$ cat config.mk
export PLATFORM = ihp-sg13g2
export DESIGN_NAME = sram_controller_flat
export DESIGN_NICKNAME = d
export VERILOG_FILES = /design/src/rtl/sram_controller_if.sv /design/src/rtl/sram_controller.sv /design/src/flat_wrapper.sv
export SDC_FILE = /design/constraint.sdc
export NUM_CORES = 1
export LEC_CHECK = 0
export BUFFER_PORTS_ARGS = -buffer_cell sg13g2_buf_2
export CORE_AREA = 25 25 127 231
export CTS_CLUSTER_DIAMETER = 100
export DETAILED_ROUTE_END_ITERATION = 8
export DIE_AREA = 0 0 152 256
export PLACE_DENSITY = 0.52
export SETUP_SLACK_MARGIN = 0.2
export SYNTH_ARGS = -nofsm -noshare
export SYNTH_HDL_FRONTEND = slang
export SYNTH_SLANG_ARGS = --single-unit
$ cat constraint.sdc
create_clock -name clk -period 1.19 [get_ports clk]
set_input_delay 0.238 -clock clk [delete_from_list [all_inputs] [get_ports clk]]
set_output_delay 0.238 -clock clk [all_outputs]
set_load 0.01 [all_outputs]
$ cat src/rtl/sram_controller_if.sv
// Request/response and SRAM-pin bundle for sram_controller.
// The slave modport is the controller's view; master is the bus-master plus SRAM-array side.
interface sram_controller_if #(
  parameter int AW        = 6,
  parameter int WORD_SIZE = 32
);
  logic                 req_valid;
  logic                 req_ready;
  logic                 req_we;
  logic [AW-1:0]        req_addr;
  logic [WORD_SIZE-1:0] req_wdata;
  logic                 rsp_valid;
  logic [WORD_SIZE-1:0] rsp_rdata;
  logic [AW-1:0]        mem_addr;
  logic [WORD_SIZE-1:0] mem_data_out;
  logic [WORD_SIZE-1:0] mem_data_in;
  logic                 mem_cs_n;
  logic                 mem_we_n;
  logic                 mem_oe_n;

  modport slave (
    input  req_valid, req_we, req_addr, req_wdata, mem_data_in,
    output req_ready, rsp_valid, rsp_rdata,
    output mem_addr, mem_data_out, mem_cs_n, mem_we_n, mem_oe_n
  );

  modport master (
    output req_valid, req_we, req_addr, req_wdata, mem_data_in,
    input  req_ready, rsp_valid, rsp_rdata,
    input  mem_addr, mem_data_out, mem_cs_n, mem_we_n, mem_oe_n
  );
endinterface

$ cat src/rtl/sram_controller.sv
// Synchronous initiator for the asynchronous ramchip SRAM: SETUP/ACCESS/HOLD strobe sequencing.
// Define SRAM_CTRL_STATS_EN to add saturating rd_count/wr_count outputs.
module sram_controller #(
  parameter int ADDRESS_SIZE = 64,
  parameter int WORD_SIZE    = 32,
  parameter int WAIT_CYCLES  = 2
) (
  input  logic             clk,
  input  logic             rst_n,
  sram_controller_if.slave bus
`ifdef SRAM_CTRL_STATS_EN
  ,
  output logic [15:0]      rd_count,
  output logic [15:0]      wr_count
`endif
);
  localparam int AW = $clog2(ADDRESS_SIZE);
  localparam logic [3:0]           WAIT_LOAD  = 4'(WAIT_CYCLES - 1);
  localparam logic [WORD_SIZE-1:0] RDATA_OOR  = '0;

  typedef enum logic [1:0] {IDLE, SETUP, ACCESS, HOLD} state_t;

  state_t     state, state_nxt;
  logic [3:0] wait_cnt, wait_cnt_nxt;
  logic       op_we, op_inr;
  logic       accept, req_inr, last_access;
  logic       cs_n_nxt, we_n_nxt, oe_n_nxt, rsp_valid_nxt;
  logic       acc_we_n, acc_oe_n;

  assign bus.req_ready = (state == IDLE);
  assign accept        = bus.req_valid && bus.req_ready;
  assign req_inr       = ({{(32-AW){1'b0}}, bus.req_addr} < 32'(ADDRESS_SIZE));
  // Out-of-range operations keep every strobe parked high.
  assign acc_we_n      = !(op_inr && op_we);
  assign acc_oe_n      = !(op_inr && !op_we);

  always_ff @(posedge clk or negedge rst_n) begin
    if (!rst_n) begin
      state    <= IDLE;
      wait_cnt <= '0;
    end else begin
      state    <= state_nxt;
      wait_cnt <= wait_cnt_nxt;
    end
  end

  // Strobe values are computed for the upcoming state so they can be registered.
  always_comb begin
    state_nxt     = state;
    wait_cnt_nxt  = wait_cnt;
    cs_n_nxt      = 1'b1;
    we_n_nxt      = 1'b1;
    oe_n_nxt      = 1'b1;
    rsp_valid_nxt = 1'b0;
    last_access   = 1'b0;
    unique case (state)
      IDLE: begin
        if (accept) begin
          state_nxt = SETUP;
          cs_n_nxt  = !req_inr;
        end
      end
      SETUP: begin
        state_nxt    = ACCESS;
        wait_cnt_nxt = WAIT_LOAD;
        cs_n_nxt     = !op_inr;
        we_n_nxt     = acc_we_n;
        oe_n_nxt     = acc_oe_n;
      end
      ACCESS: begin
        cs_n_nxt = !op_inr;
        if (wait_cnt == 4'd0) begin
          state_nxt     = HOLD;
          last_access   = 1'b1;
          rsp_valid_nxt = !op_we;
        end else begin
          wait_cnt_nxt = wait_cnt - 4'd1;
          we_n_nxt     = acc_we_n;
          oe_n_nxt     = acc_oe_n;
        end
      end
      HOLD: begin
        state_nxt = IDLE;
      end
      default: begin
        state_nxt = IDLE;
      end
    endcase
  end

  always_ff @(posedge clk or negedge rst_n) begin
    if (!rst_n) begin
      op_we            <= 1'b0;
      op_inr           <= 1'b0;
      bus.mem_addr     <= '0;
      bus.mem_data_out <= '0;
      bus.mem_cs_n     <= 1'b1;
      bus.mem_we_n     <= 1'b1;
      bus.mem_oe_n     <= 1'b1;
      bus.rsp_valid    <= 1'b0;
      bus.rsp_rdata    <= '0;
    end else begin
      bus.mem_cs_n  <= cs_n_nxt;
      bus.mem_we_n  <= we_n_nxt;
      bus.mem_oe_n  <= oe_n_nxt;
      bus.rsp_valid <= rsp_valid_nxt;
      if (accept) begin
        op_we            <= bus.req_we;
        op_inr           <= req_inr;
        bus.mem_addr     <= bus.req_addr;
        bus.mem_data_out <= bus.req_wdata;
      end
      // Read data is sampled on the last edge that OE is still asserted.
      if (last_access && !op_we) begin
        bus.rsp_rdata <= op_inr ? bus.mem_data_in : RDATA_OOR;
      end
    end
  end

`ifdef SRAM_CTRL_STATS_EN
  function automatic logic [15:0] sat_inc(input logic [15:0] v);
    return (v == 16'hFFFF) ? v : v + 16'd1;
  endfunction

  always_ff @(posedge clk or negedge rst_n) begin
    if (!rst_n) begin
      rd_count <= '0;
      wr_count <= '0;
    end else if (last_access && op_inr) begin
      if (op_we) wr_count <= sat_inc(wr_count);
      else       rd_count <= sat_inc(rd_count);
    end
  end
`endif
endmodule
$ cat src/flat_wrapper.sv
// flat-port wrapper written by rule: the top's interface ports become plain ports
module sram_controller_flat 
#(
  parameter int ADDRESS_SIZE = 64,
  parameter int WORD_SIZE    = 32,
  parameter int WAIT_CYCLES  = 2
)
  (clk, rst_n, bus_req_valid, bus_req_we, bus_req_addr, bus_req_wdata, bus_mem_data_in, bus_req_ready, bus_rsp_valid, bus_rsp_rdata, bus_mem_addr, bus_mem_data_out, bus_mem_cs_n, bus_mem_we_n, bus_mem_oe_n);
  sram_controller_if #(.WORD_SIZE(WORD_SIZE)) bus_i ();
  input  logic clk;
  input  logic rst_n;
  input wire logic [$bits(bus_i.req_valid)-1:0] bus_req_valid;
  input wire logic [$bits(bus_i.req_we)-1:0] bus_req_we;
  input wire logic [$bits(bus_i.req_addr)-1:0] bus_req_addr;
  input wire logic [$bits(bus_i.req_wdata)-1:0] bus_req_wdata;
  input wire logic [$bits(bus_i.mem_data_in)-1:0] bus_mem_data_in;
  output wire logic [$bits(bus_i.req_ready)-1:0] bus_req_ready;
  output wire logic [$bits(bus_i.rsp_valid)-1:0] bus_rsp_valid;
  output wire logic [$bits(bus_i.rsp_rdata)-1:0] bus_rsp_rdata;
  output wire logic [$bits(bus_i.mem_addr)-1:0] bus_mem_addr;
  output wire logic [$bits(bus_i.mem_data_out)-1:0] bus_mem_data_out;
  output wire logic [$bits(bus_i.mem_cs_n)-1:0] bus_mem_cs_n;
  output wire logic [$bits(bus_i.mem_we_n)-1:0] bus_mem_we_n;
  output wire logic [$bits(bus_i.mem_oe_n)-1:0] bus_mem_oe_n;
  assign bus_i.req_valid = bus_req_valid;
  assign bus_i.req_we = bus_req_we;
  assign bus_i.req_addr = bus_req_addr;
  assign bus_i.req_wdata = bus_req_wdata;
  assign bus_i.mem_data_in = bus_mem_data_in;
  assign bus_req_ready = bus_i.req_ready;
  assign bus_rsp_valid = bus_i.rsp_valid;
  assign bus_rsp_rdata = bus_i.rsp_rdata;
  assign bus_mem_addr = bus_i.mem_addr;
  assign bus_mem_data_out = bus_i.mem_data_out;
  assign bus_mem_cs_n = bus_i.mem_cs_n;
  assign bus_mem_we_n = bus_i.mem_we_n;
  assign bus_mem_oe_n = bus_i.mem_oe_n;
  sram_controller #(.ADDRESS_SIZE(ADDRESS_SIZE), .WORD_SIZE(WORD_SIZE), .WAIT_CYCLES(WAIT_CYCLES)) u_core (.clk(clk), .rst_n(rst_n), .bus(bus_i));
endmodule
After elaboration in Yosys (flattened, before gate mapping)
Cells that the tools add are included.
- $add $sub $neg: 1
- multipliers: 0
- divide/modulo/power cells: 0
- $lt $le $gt $ge: 0
- equal/unequal tests: 6
- shift operators: 0
- mux-type cells: 16
- bitwise operators: 0
- reduce and logical (&&, ||, !) cells: 14
- operators by type and width (kind ; number):
    $mux W32 ; 1
    $pmux W2 S4 ; 1
    $pmux W4 S2 ; 1
    $mux W1 ; 7
    $pmux W1 S2 ; 3
    $eq A2 B2 Y1 const B ; 2
    $logic_and A1 B1 Y1 ; 4
    $logic_not A1 Y1 ; 4
    $logic_not A4 Y1 ; 1
    $mux W2 ; 2
    $mux W4 ; 1
    $ne A2 B2 Y1 const B ; 2
    $reduce_and A2 Y1 ; 2
    $sub A4 B1 Y4 const B ; 1
    $eq A2 B1 Y1 const B ; 1
    $logic_not A2 Y1 ; 1
    $ne A2 B1 Y1 const B ; 1
    $reduce_bool A2 Y1 ; 1
    $reduce_or A2 Y1 ; 1
- register bits after elaboration: 82
- latch bits: 0
- memory bits (writable): 0
- bits in read-only memories: 0
- word-level logic and storage cells: 48
- memories: 0

Depth between registers and ports, before layout
Gate-level depths: netlist of run 1.
- depth after elaboration: 5
- mapped depth: 5
- gate-level depth less buffers: 3

Least setup slack after synthesis of run 1
Ideal clock, no wire load.
- kind: register to register
- from: reg u_core.wait_cnt[0]
- to: reg, netlist name u_core.bus.rsp_rdata[10]
- setup time: 122 ps
- data arrival time: 1052 ps
- slack: 16 ps
- stages on the path, launching flop included: 5
- path buffers: 1
- period minus slack after synthesis: 1174 ps
- cell sequence: dfrbpq_1 > or4_2 > nor3_2 > buf_8 > mux2_1
- word-level cells in the longest chain between the ends: 4
- RTL lines (element ; RTL line ; source):
    from (decl) ; sram_controller.sv:24 ; logic [3:0] wait_cnt, wait_cnt_nxt;
    from (signal assigned) ; sram_controller.sv:43 ; wait_cnt <= wait_cnt_nxt;
    $logic_not A4 Y1 ; sram_controller.sv:72 ; if (wait_cnt == 4'd0) begin
    $mux W1 ; sram_controller.sv:72 ;
    $mux W1 ; sram_controller.sv:56 ; unique case (state)
    $logic_and A1 B1 Y1 ; sram_controller.sv:114 ; if (last_access && !op_we) begin
Every way passes these cells.
A chain may end at the register's enable or synchronous reset.

Worst setup path after layout of run 1
- from: reg u_core.wait_cnt[3]
- to: reg, netlist name u_core.bus.rsp_rdata[3]
- word-level cells in the longest chain between the ends: 4
- RTL lines (element ; RTL line):
    $logic_not A4 Y1 ; sram_controller.sv:72
    $mux W1 ; sram_controller.sv:72
    $mux W1 ; sram_controller.sv:56
    $logic_and A1 B1 Y1 ; sram_controller.sv:114
Every way passes these cells.

==> impl_metrics.csv, run 1 <==
group,metric,value,unit
layout,multi_input_area,0.001927,mm²
detailed_routing,drt_iter0_drc,40,
floorplan,coreArea,0.02067,mm²
worst_setup_path,crit_path_end_kind,"flip-flop",
cts,h-tree-depth,4,
detailed_routing,wl_metal4,47,µm
placement,gp_routability_congestion,0.5585,
power,p_leak,813.2,nW
detailed_routing,vias,2390,
logic_synthesis,yosys-top-cells-area,"dfrbpq_1 (66%), mux2_1 (21%), and2_1 (5.1%)",
detailed_routing,drc,0,
timing,report.final.slew_viol_count,0,
timing,setup_violations,0,
timing,fin_crit,1.059,ns
floorplan,rows,54,
worst_setup_path,critPathSlowestCell,"or4_2",
global_routing,grt_usage,5.037,%
flow_run,cap_violations,0,
cts,clock_latency,0.30,ns
cts,cts-root-buf,"buf_8",
global_routing,grt-busiest-layer,"Metal3",
cts,cts_buffers,17,
cts,cts_hold_buf,0,
timing,period_share,89.00,%
layout,final_nets,522,
detailed_routing,dr_wl_metal3,8797,µm
cts,cts.reportedPaths.clkPinSlew,0.03,ns
placement,io_buffers,148,
power,seq_power_share,48.8,%
timing,max_slew_margin,92.10,%
floorplan,taps,0,
global_routing,grt_max_degree,17,
placement,hpwl,11660,µm
timing,hold_viol_final,0,
power,power,0.01221,W
power,ir_worst_vdd,0.01487,V
worst_setup_path,start_kind,"flip-flop",
floorplan,boundaryPins,149,
timing,max_freq,0.9442,GHz
global_routing,antenna_found_initial,0,
global_routing,metal4_usage,0,%
detailed_routing,routed_wl,14070,µm
worst_setup_path,cp_slowest_stage_delay,0.25,ns
worst_setup_path,cp_data_required_time,1.36,ns
logic_synthesis,syn-num-nets,311,
floorplan,dieHeight,256,µm
cts,cts_num_sinks,82,
logic_synthesis,synthCells,237,
timing,rsz0062_at_grt,"true",
run_status,violations,"max-fanout violations",
logic_synthesis,syn_area_per_cell,25.75,µm²
timing,tightest_slew,0.1982,ns
logic_synthesis,yosysTopAreaCellShare,65.81,%
layout,layoutNonFillerInstCount,461,
timing,setup_ws,0.1309,ns
worst_setup_path,reg2reg_depth,5,
placement,pre_cts_ws,0.06441,ns
timing,fin_setup_tns,0,ns
layout,drive_above_1_share,43.17,%
power,swShare,21.39,%
cts,cts_tree,"built",
logic_synthesis,synth_top_area_cell,"dfrbpq_1",
layout,nFillCells,1246,
hold_path,hp-class,"in2reg",
global_routing,grt_pass1_vias,2892,
detailed_routing,metal2Wirelength,5228,µm
detailed_routing,wl_per_cell,30.53,µm
floorplan,start_util,29.52,%
worst_setup_path,worst-path-max-fanout,8,
power,power.internal,0.009595,W
logic_synthesis,ys_types,22,
hold_path,whs_path_depth,2,
global_routing,grt_pass1_wl,20650,µm
cts,cts_buffer_depth,2,
layout,syn2layout_area_growth,44.59,%
global_routing,use_metal2,8.611,%
floorplan,die_width,152,µm
detailed_routing,drt-vias-per-instance,5.184,
power,clock_power_share,24.2,%
worst_setup_path,setup.worst_path.class,"reg2reg",
placement,dp_cells,419,
power,combPwrFrac,27.1,%
power,powerDensity,1383,mW/mm²
run_status,status,"complete, but fails checks",
global_routing,grt-ovfl-total,0,
detailed_routing,drt_first_pass_iters,4,
worst_setup_path,path_cells,"or4_2 -> nor3_2 -> buf_8 -> buf_16 -> mux2_2",
global_routing,metal3_usage,11.10,%
logic_synthesis,ys_warn_count,1,
power,p_switching,0.002612,W
layout,n_antenna_cell,0,
timing,worst_clock_skew,0.01140,ns
logic_synthesis,syn_area,0.006104,mm²
logic_synthesis,synth.ff_latch_count,82,
layout,regArea,0.004024,mm²
floorplan,dieArea,0.03891,mm²
worst_setup_path,crit_arrival,1.23,ns
timing,drv_fanout,1,
detailed_routing,ant_nets,0,
logic_synthesis,ys_seq_area_share,65.81,%
worst max-delay path, delay by kind of cell, from the launching register on:
family / cells / cell delay, ns
muxes: 1 / 0.17
and+or+nand+nor: 2 / 0.37
buffers and inverters: 2 / 0.21
DFF: 1 / 0.18
final timing paths:
check | start | end | slack [ns]
worst max-delay path | u_core.wait_cnt[3] | u_core.bus.rsp_rdata[3] | 0.13
worst min-delay path | bus_req_addr[5] | u_core.bus.mem_addr[5] | 0.13
worst max register to register | u_core.wait_cnt[3] | u_core.bus.rsp_rdata[3] | 0.13
worst min register to register | u_core.bus.mem_data_out[16] | u_core.bus.mem_data_out[16] | 0.31
max in group asynchronous | rst_n | u_core.bus.rsp_rdata[21] | 0.64
min in group asynchronous | rst_n | u_core.bus.rsp_rdata[19] | 0.16
per-stage QoR:
stage          cell area, µm²  hold slack (ns)  util, %
6_report                 8825           0.1265    42.69
5_1_grt                  8825          0.08824    42.69
2_1_floorplan            6109           0.2675        -
3_5_place_dp             7767           0.3066    37.57
3_3_place_gp             7767           0.2849    37.57
4_1_cts                  8687           0.1123    42.02
final cells by class:
cell class | count | share of cell area [%]
Sequential cell | 82 | 45.60
Timing Repair Buffer | 204 | 22.88
Multi-Input combinational cell | 139 | 21.83
Clock buffer | 18 | 8.573
Clock inverter | 14 | 0.8635
Inverter | 4 | 0.2467
state kept, by name, indices dropped and copies added (netlist names):
name / cells
u_core.bus.mem_data_out: 32
u_core.bus.rsp_rdata: 32
u_core.bus.mem_addr: 6
u_core.wait_cnt: 4
u_core.state: 2
u_core.bus.mem_cs_n: 1
u_core.bus.mem_oe_n: 1
u_core.bus.mem_we_n: 1
u_core.bus.rsp_valid: 1
u_core.op_inr: 1
u_core.op_we: 1
routing by layer:
layer | up-vias | share of wire [%]
Metal1 | 1317 | -
Metal4 | 0 | 0.33
Metal2 | 1065 | 37
Metal5 | - | 0
Metal3 | 8 | 63
logic make-up after synthesis:
kind of cell,after synthesis,share of synthesized area [%]
compound gates,6,0.9512
buf+inv,16,2.705
flops,82,65.81
mux,71,21.14
simple gates,62,9.394
cells in the final DEF, fill, tap and decap left out, drive strengths merged:
master / n
or3: 1
or2: 1
nor2: 2
and2: 34
nor3: 4
or4: 1
nand2b: 5
dfrbpq: 82
a21o: 1
o21ai: 1
nand2: 7
nand3: 6
mux2: 71
inv: 18
nor2b: 1
a21oi: 4
buf: 222
synthesized netlist by cell type, drive strengths merged:
library cell	number
or3	1
mux2	71
and2	34
inv	4
nor2b	1
nor2	2
dfrbpq	82
nand2b	5
nand3	6
a21oi	4
a21o	1
or2	1
o21ai	1
or4	1
nand2	7
nor3	4
buf	12
power by group through the flow:
stage                     Clock (W)  Combinational (W)  Sequential (W)
after floorplan                   0            0.00137         0.00618
final                       0.00295            0.00331         0.00595
after CTS                   0.00301            0.00326         0.00598
after detailed placement          0            0.00318         0.00599
after global placement            0            0.00316         0.00601
after global routing        0.00314            0.00362         0.00607
what timing repair did:
item                       CTS  global route
setup buffers                4             6
pin swaps                    2             4
gates resized for setup     10             7
gates cloned                 0             0
setup endpoints to repair   63            52
(Power assumes the default switching activity.)
==> run 2, diff against run 1 <==
--- a/config.mk
+++ b/config.mk
@@ -6,11 +6,11 @@
 export NUM_CORES = 1
 export LEC_CHECK = 0
 export BUFFER_PORTS_ARGS = -buffer_cell sg13g2_buf_2
-export CORE_AREA = 25 25 127 231
+export CORE_AREA = 25 25 110 196
 export CTS_CLUSTER_DIAMETER = 100
 export DETAILED_ROUTE_END_ITERATION = 8
-export DIE_AREA = 0 0 152 256
-export PLACE_DENSITY = 0.52
+export DIE_AREA = 0 0 135 221
+export PLACE_DENSITY = 0.73
 export SETUP_SLACK_MARGIN = 0.2
 export SYNTH_ARGS = -nofsm -noshare
 export SYNTH_HDL_FRONTEND = slang
==> impl_metrics.csv, run 2 (synthesis results as in run 1) <==
group,metric,value,unit
run_status,status,"complete, but fails checks",
run_status,violations,"max-fanout violations",
power,ir_worst_vdd,0.01045,V
power,swShare,21.63,%
layout,top_regs,"u_core.bus.mem_data_out: 32 flops, u_core.bus.rsp_rdata: 32 flops, u_core.bus.mem_addr: 6 flops",
cts,clock_latency,0.29,ns
placement,io_buffers,148,
layout,drive_above_1_share,42.89,%
global_routing,grt_pass1_wl,20530,µm
power,power.internal,0.009567,W
floorplan,start_util,43.44,%
cts,cts_tree,"built",
layout,nFillCells,664,
worst_setup_path,cp_data_required_time,1.36,ns
placement,pre_cts_ws,0.04828,ns
timing,tightest_slew,0.2341,ns
power,p_switching,0.002641,W
global_routing,grt_max_degree,17,
detailed_routing,vias,2400,
power,powerDensity,1390,mW/mm²
layout,n_antenna_cell,0,
timing,rsz0062_at_grt,"true",
worst_setup_path,cp_top_family,"simple AND/OR/NAND/NOR gates",
detailed_routing,drt_iter0_drc,97,
power,seq_power_share,49.1,%
floorplan,dieArea,0.02984,mm²
cts,cts_num_sinks,82,
detailed_routing,ant_nets,0,
cts,h-tree-depth,4,
timing,hold_slack,0.1331,ns
detailed_routing,drt-vias-per-instance,5.252,
worst_setup_path,cp_common_cell,"buf_8",
flow_run,cap_violations,0,
timing,worst_clock_skew,0.003679,ns
timing,report.final.slew_viol_count,0,
hold_path,hp-class,"in2reg",
detailed_routing,routed_wl,14330,µm
layout,syn2layout_area_growth,43.94,%
floorplan,dieHeight,221,µm
timing,setup_violations,0,
timing,fin_crit,1.030,ns
worst_setup_path,setup.worst_path.class,"reg2reg",
placement,gp_routability_congestion,0.5894,
power,combPwrFrac,26.9,%
timing,max_slew_margin,90.67,%
layout,final_nets,518,
floorplan,rows,44,
placement,hpwl,11620,µm
cts,cts_hold_buf,0,
timing,setup_ws,0.1603,ns
global_routing,grt-ovfl-total,0,
global_routing,antenna_found_initial,0,
cts,cts.reportedPaths.clkPinSlew,0.03,ns
floorplan,taps,0,
timing,hold_viol_final,0,
worst_setup_path,crit_arrival,1.20,ns
timing,fin_setup_tns,0,ns
power,p_leak,412.4,nW
worst_setup_path,start_kind,"flip-flop",
cts,cts-root-buf,"buf_8",
cts,cts_buffer_depth,2,
timing,max_freq,0.9712,GHz
worst_setup_path,cp_slowest_stage_delay,0.25,ns
layout,layout_commonest_cell,"buf_2",
floorplan,boundaryPins,149,
power,power,0.01221,W
detailed_routing,wl_per_cell,31.36,µm
cts,cts_buffers,17,
worst_setup_path,critPathSlowestCell,"or4_2",
timing,period_share,86.53,%
floorplan,coreArea,0.01405,mm²
worst_setup_path,crit_path_end_kind,"flip-flop",
detailed_routing,drt_first_pass_iters,4,
power,clock_power_share,24.0,%
worst_setup_path,worst-path-max-fanout,8,
global_routing,grt_pass1_vias,2572,
global_routing,grt_usage,6.601,%
worst_setup_path,crit_buf_inv,2,
timing,drv_fanout,1,
worst_setup_path,path_cells,"or4_2 -> nor3_2 -> buf_8 -> buf_8 -> mux2_1",
layout,most-common-layout-cells,"buf_2 (152), dfrbpq_1 (77), mux2_1 (70), buf_1 (35), and2_1 (33)",
floorplan,die_width,135,µm
detailed_routing,drc,0,
==> run 2: changes by cell type in the layout (fill, tap and decap cells not counted), sizes merged <==
| cell | previous run | this run |
|---|---|---|
| buf | 222 | 218 |
==> run 2: power by group through the flow <==
| stage | Clock [W] | Combinational, W | Sequential (W) |
|---|---|---|---|
| after global routing | 0.00309 | 0.00353 | 0.00612 |
| final | 0.00293 | 0.00328 | 0.00600 |
| after CTS | 0.00297 | 0.00322 | 0.00603 |
| after global placement | 0 | 0.00304 | 0.00600 |
| after floorplan | 0 | 0.00137 | 0.00618 |
| after detailed placement | 0 | 0.00311 | 0.00602 |
==> run 2: final timing paths <==
check | from | endpoint | slack [ns] | cells after the start
hold reg to reg | u_core.bus.mem_data_out[23] | u_core.bus.mem_data_out[23] | 0.31 | 1
max in group asynchronous | rst_n | u_core.bus.mem_data_out[21] | 0.59 | 3
min in group asynchronous | rst_n | u_core.bus.rsp_rdata[4] | 0.21 | 1
setup / recovery | u_core.wait_cnt[2] | u_core.bus.rsp_rdata[25] | 0.16 | 5
hold / removal | bus_req_addr[4] | u_core.bus.mem_addr[4] | 0.13 | 2
setup reg to reg | u_core.wait_cnt[2] | u_core.bus.rsp_rdata[25] | 0.16 | 5
==> run 2: worst reg2reg max path, stage by stage (launching register included) <==
cell and delay, ns:
dfrbpq_2 0.18, or4_2 0.25, nor3_2 0.10, buf_8 0.13, buf_8 0.10, mux2_1 0.16
==> run 2: cell type report <==
class / count / area (µm²) / area share [%]
Timing Repair Buffer: 200 / 1978 / 22.51
Clock inverter: 14 / 76.20 / 0.8674
Inverter: 4 / 21.77 / 0.2478
Sequential cell: 82 / 4026 / 45.83
Multi-Input combinational cell: 139 / 1927 / 21.93
Clock buffer: 18 / 756.6 / 8.612
==> run 2: repair_timing <==
| action | in CTS | in global routing |
|---|---|---|
| setup buffers | 5 | 10 |
| cloned | 0 | 0 |
| setup endpoints to repair | 65 | 45 |
| gates resized for setup | 17 | 3 |
| pin swaps | 3 | 4 |
==> run 2: metrics by stage <==
stage	std cells	util [%]	cell area (µm²)
3_5_place_dp	410	54.86	7708
3_3_place_gp	410	54.86	7708
6_report	457	62.53	8785
5_1_grt	457	62.53	8785
4_1_cts	447	61.83	8687
2_1_floorplan	237	-	6109
==> run 2: per-layer routing <==
metal   wire length [µm]  share of wire (%)  up-vias  global-route usage (%)
Metal2              7487                 52     1062                   16.12
Metal1                 -                  -     1310                       -
Metal5                 0                  0        -                       0
Metal3              6716                 47       28                   10.80
Metal4               126               0.88        0                       0
==> run 3, diff against run 2 <==
==> constraint.sdc (replaced) <==
create_clock -name clk -period 0.8 [get_ports clk]
set_input_delay 0.16 -clock clk [delete_from_list [all_inputs] [get_ports clk]]
set_output_delay 0.16 -clock clk [all_outputs]
set_load 0.01 [all_outputs]
==> impl_metrics.csv, run 3 (synthesis results as in run 1) <==
group,metric,value,unit
global_routing,grt-ovfl-total,0,
cts,cts_tree,"built",
run_status,violations,"max-fanout violations, negative setup slack",
detailed_routing,drt_first_pass_iters,4,
detailed_routing,vias,2820,
timing,setup_violations,80,
placement,hpwl,11840,µm
floorplan,rows,44,
placement,dp_cells,424,
worst_setup_path,path_cells,"or4_2 -> nor3_2 -> buf_8 -> buf_8 -> mux2_1",
detailed_routing,drt_iter0_drc,147,
worst_setup_path,start_kind,"flip-flop",
worst_setup_path,cp_common_cell,"buf_8",
timing,period_share,132.1,%
timing,report.final.slew_viol_count,0,
worst_setup_path,setup.worst_path.class,"reg2reg",
detailed_routing,routed_wl,17480,µm
global_routing,grt_pass1_vias,2929,
detailed_routing,drt-vias-per-instance,5.242,
hold_path,hp-class,"in2reg",
power,ir_worst_vdd,0.01159,V
timing,setup_ws,-0.2570,ns
cts,h-tree-depth,4,
worst_setup_path,cp_top_family,"simple AND/OR/NAND/NOR gates",
layout,final_nets,600,
cts,cts-root-buf,"buf_8",
worst_setup_path,crit_buf_inv,2,
layout,n_antenna_cell,0,
flow_run,cap_violations,0,
placement,pre_cts_ws,-0.2112,ns
worst_setup_path,crit_path_end_kind,"flip-flop",
cts,clock_latency,0.30,ns
worst_setup_path,critPathSlowestCell,"or4_2",
floorplan,start_util,43.44,%
timing,rsz0062_at_grt,"true",
global_routing,grt_pass1_wl,23110,µm
detailed_routing,drc,0,
floorplan,coreArea,0.01405,mm²
cts,cts.reportedPaths.clkPinSlew,0.03,ns
timing,max_slew_margin,90.16,%
global_routing,grt_usage,7.428,%
timing,worst_clock_skew,0.007171,ns
run_status,status,"complete, but fails checks",
timing,tightest_slew,0.2467,ns
timing,drv_fanout,1,
layout,top_regs,"u_core.bus.mem_data_out: 32 flops, u_core.bus.rsp_rdata: 32 flops, u_core.bus.mem_addr: 6 flops",
layout,layoutNonFillerInstCount,538,
timing,hold_slack,0.05527,ns
cts,cts_hold_buf,0,
layout,most-common-layout-cells,"buf_2 (120), buf_1 (94), mux2_1 (70), buf_8 (62), dfrbpq_1 (44)",
global_routing,antenna_found_initial,0,
layout,layout_commonest_cell,"buf_2",
layout,drive_above_1_share,49.44,%
floorplan,dieArea,0.02984,mm²
detailed_routing,ant_nets,0,
timing,hold_viol_final,0,
floorplan,die_width,135,µm
cts,cts_buffer_depth,2,
timing,fin_setup_tns,-11.14,ns
floorplan,dieHeight,221,µm
global_routing,grt_max_degree,17,
detailed_routing,wl_per_cell,32.49,µm
floorplan,taps,0,
cts,cts_buffers,17,
floorplan,boundaryPins,149,
timing,fin_crit,1.057,ns
timing,max_freq,0.9460,GHz
worst_setup_path,cp_data_required_time,0.97,ns
power,power,0.02148,W
worst_setup_path,cp_slowest_stage_delay,0.26,ns
power,p_leak,360.7,nW
power,powerDensity,2066,mW/mm²
placement,io_buffers,148,
cts,cts_num_sinks,82,
worst_setup_path,crit_arrival,1.22,ns
worst_setup_path,worst-path-max-fanout,8,
layout,syn2layout_area_growth,70.36,%
placement,gp_routability_congestion,0.5664,
run 3: cell count changes in the layout (fill, tap and decap cells not counted), sizes merged:
cell and delta:
buf +81
run 3: what timing repair did:
action / 4_1_cts / 5_1_grt
gates resized for setup: 43 / 72
gates cloned: 0 / 0
hold endpoints to repair: 0 / 0
setup buffers: 62 / 21
pin swaps: 3 / 4
setup endpoints to repair: 157 / 157
run 3: final cells by class:
class	count	area, µm²
Sequential cell	82	4086
Clock inverter	14	76.20
Multi-Input combinational cell	139	1990
Fill cell	521	3652
Clock buffer	17	749.3
Inverter	4	30.84
Timing Repair Buffer	282	3466
run 3: routing by layer:
| layer | global-route usage [%] | wire length, µm |
|---|---|---|
| Metal2 | 19.20 | 10030 |
| Metal3 | 11.20 | 7186 |
| Metal4 | 0.1540 | 259 |
| Metal5 | 0 | 0 |
run 3: final timing paths:
kind | start | end | slack, ns | cells past startpoint
max in group asynchronous | rst_n | u_core.bus.rsp_rdata[1] | 0.35 | 2
min | bus_req_wdata[30] | u_core.bus.mem_data_out[30] | 0.06 | 2
max | u_core.wait_cnt[3] | u_core.bus.rsp_rdata[13] | -0.26 | 5
max reg2reg | u_core.wait_cnt[3] | u_core.bus.rsp_rdata[13] | -0.26 | 5
min in group asynchronous | rst_n | u_core.state[1] | 0.13 | 1
min reg2reg | u_core.bus.mem_data_out[0] | u_core.bus.mem_data_out[0] | 0.32 | 1
run 3: power breakdown:
| part | internal, W | switching, W | total (W) |
|---|---|---|---|
| sequential | 0.00842 | 0.000825 | 0.00925 |
| combinational | 0.00517 | 0.00267 | 0.00785 |
| clock | 0.00304 | 0.00135 | 0.00439 |
run 3: through the flow:
stage | utilization, % | instance area (µm²)
global placement | 57.18 | 8034
floorplan | - | 6289
finish | 74.01 | 10400
detailed placement | 57.18 | 8034
CTS | 69.14 | 9714
global route | 74.01 | 10400
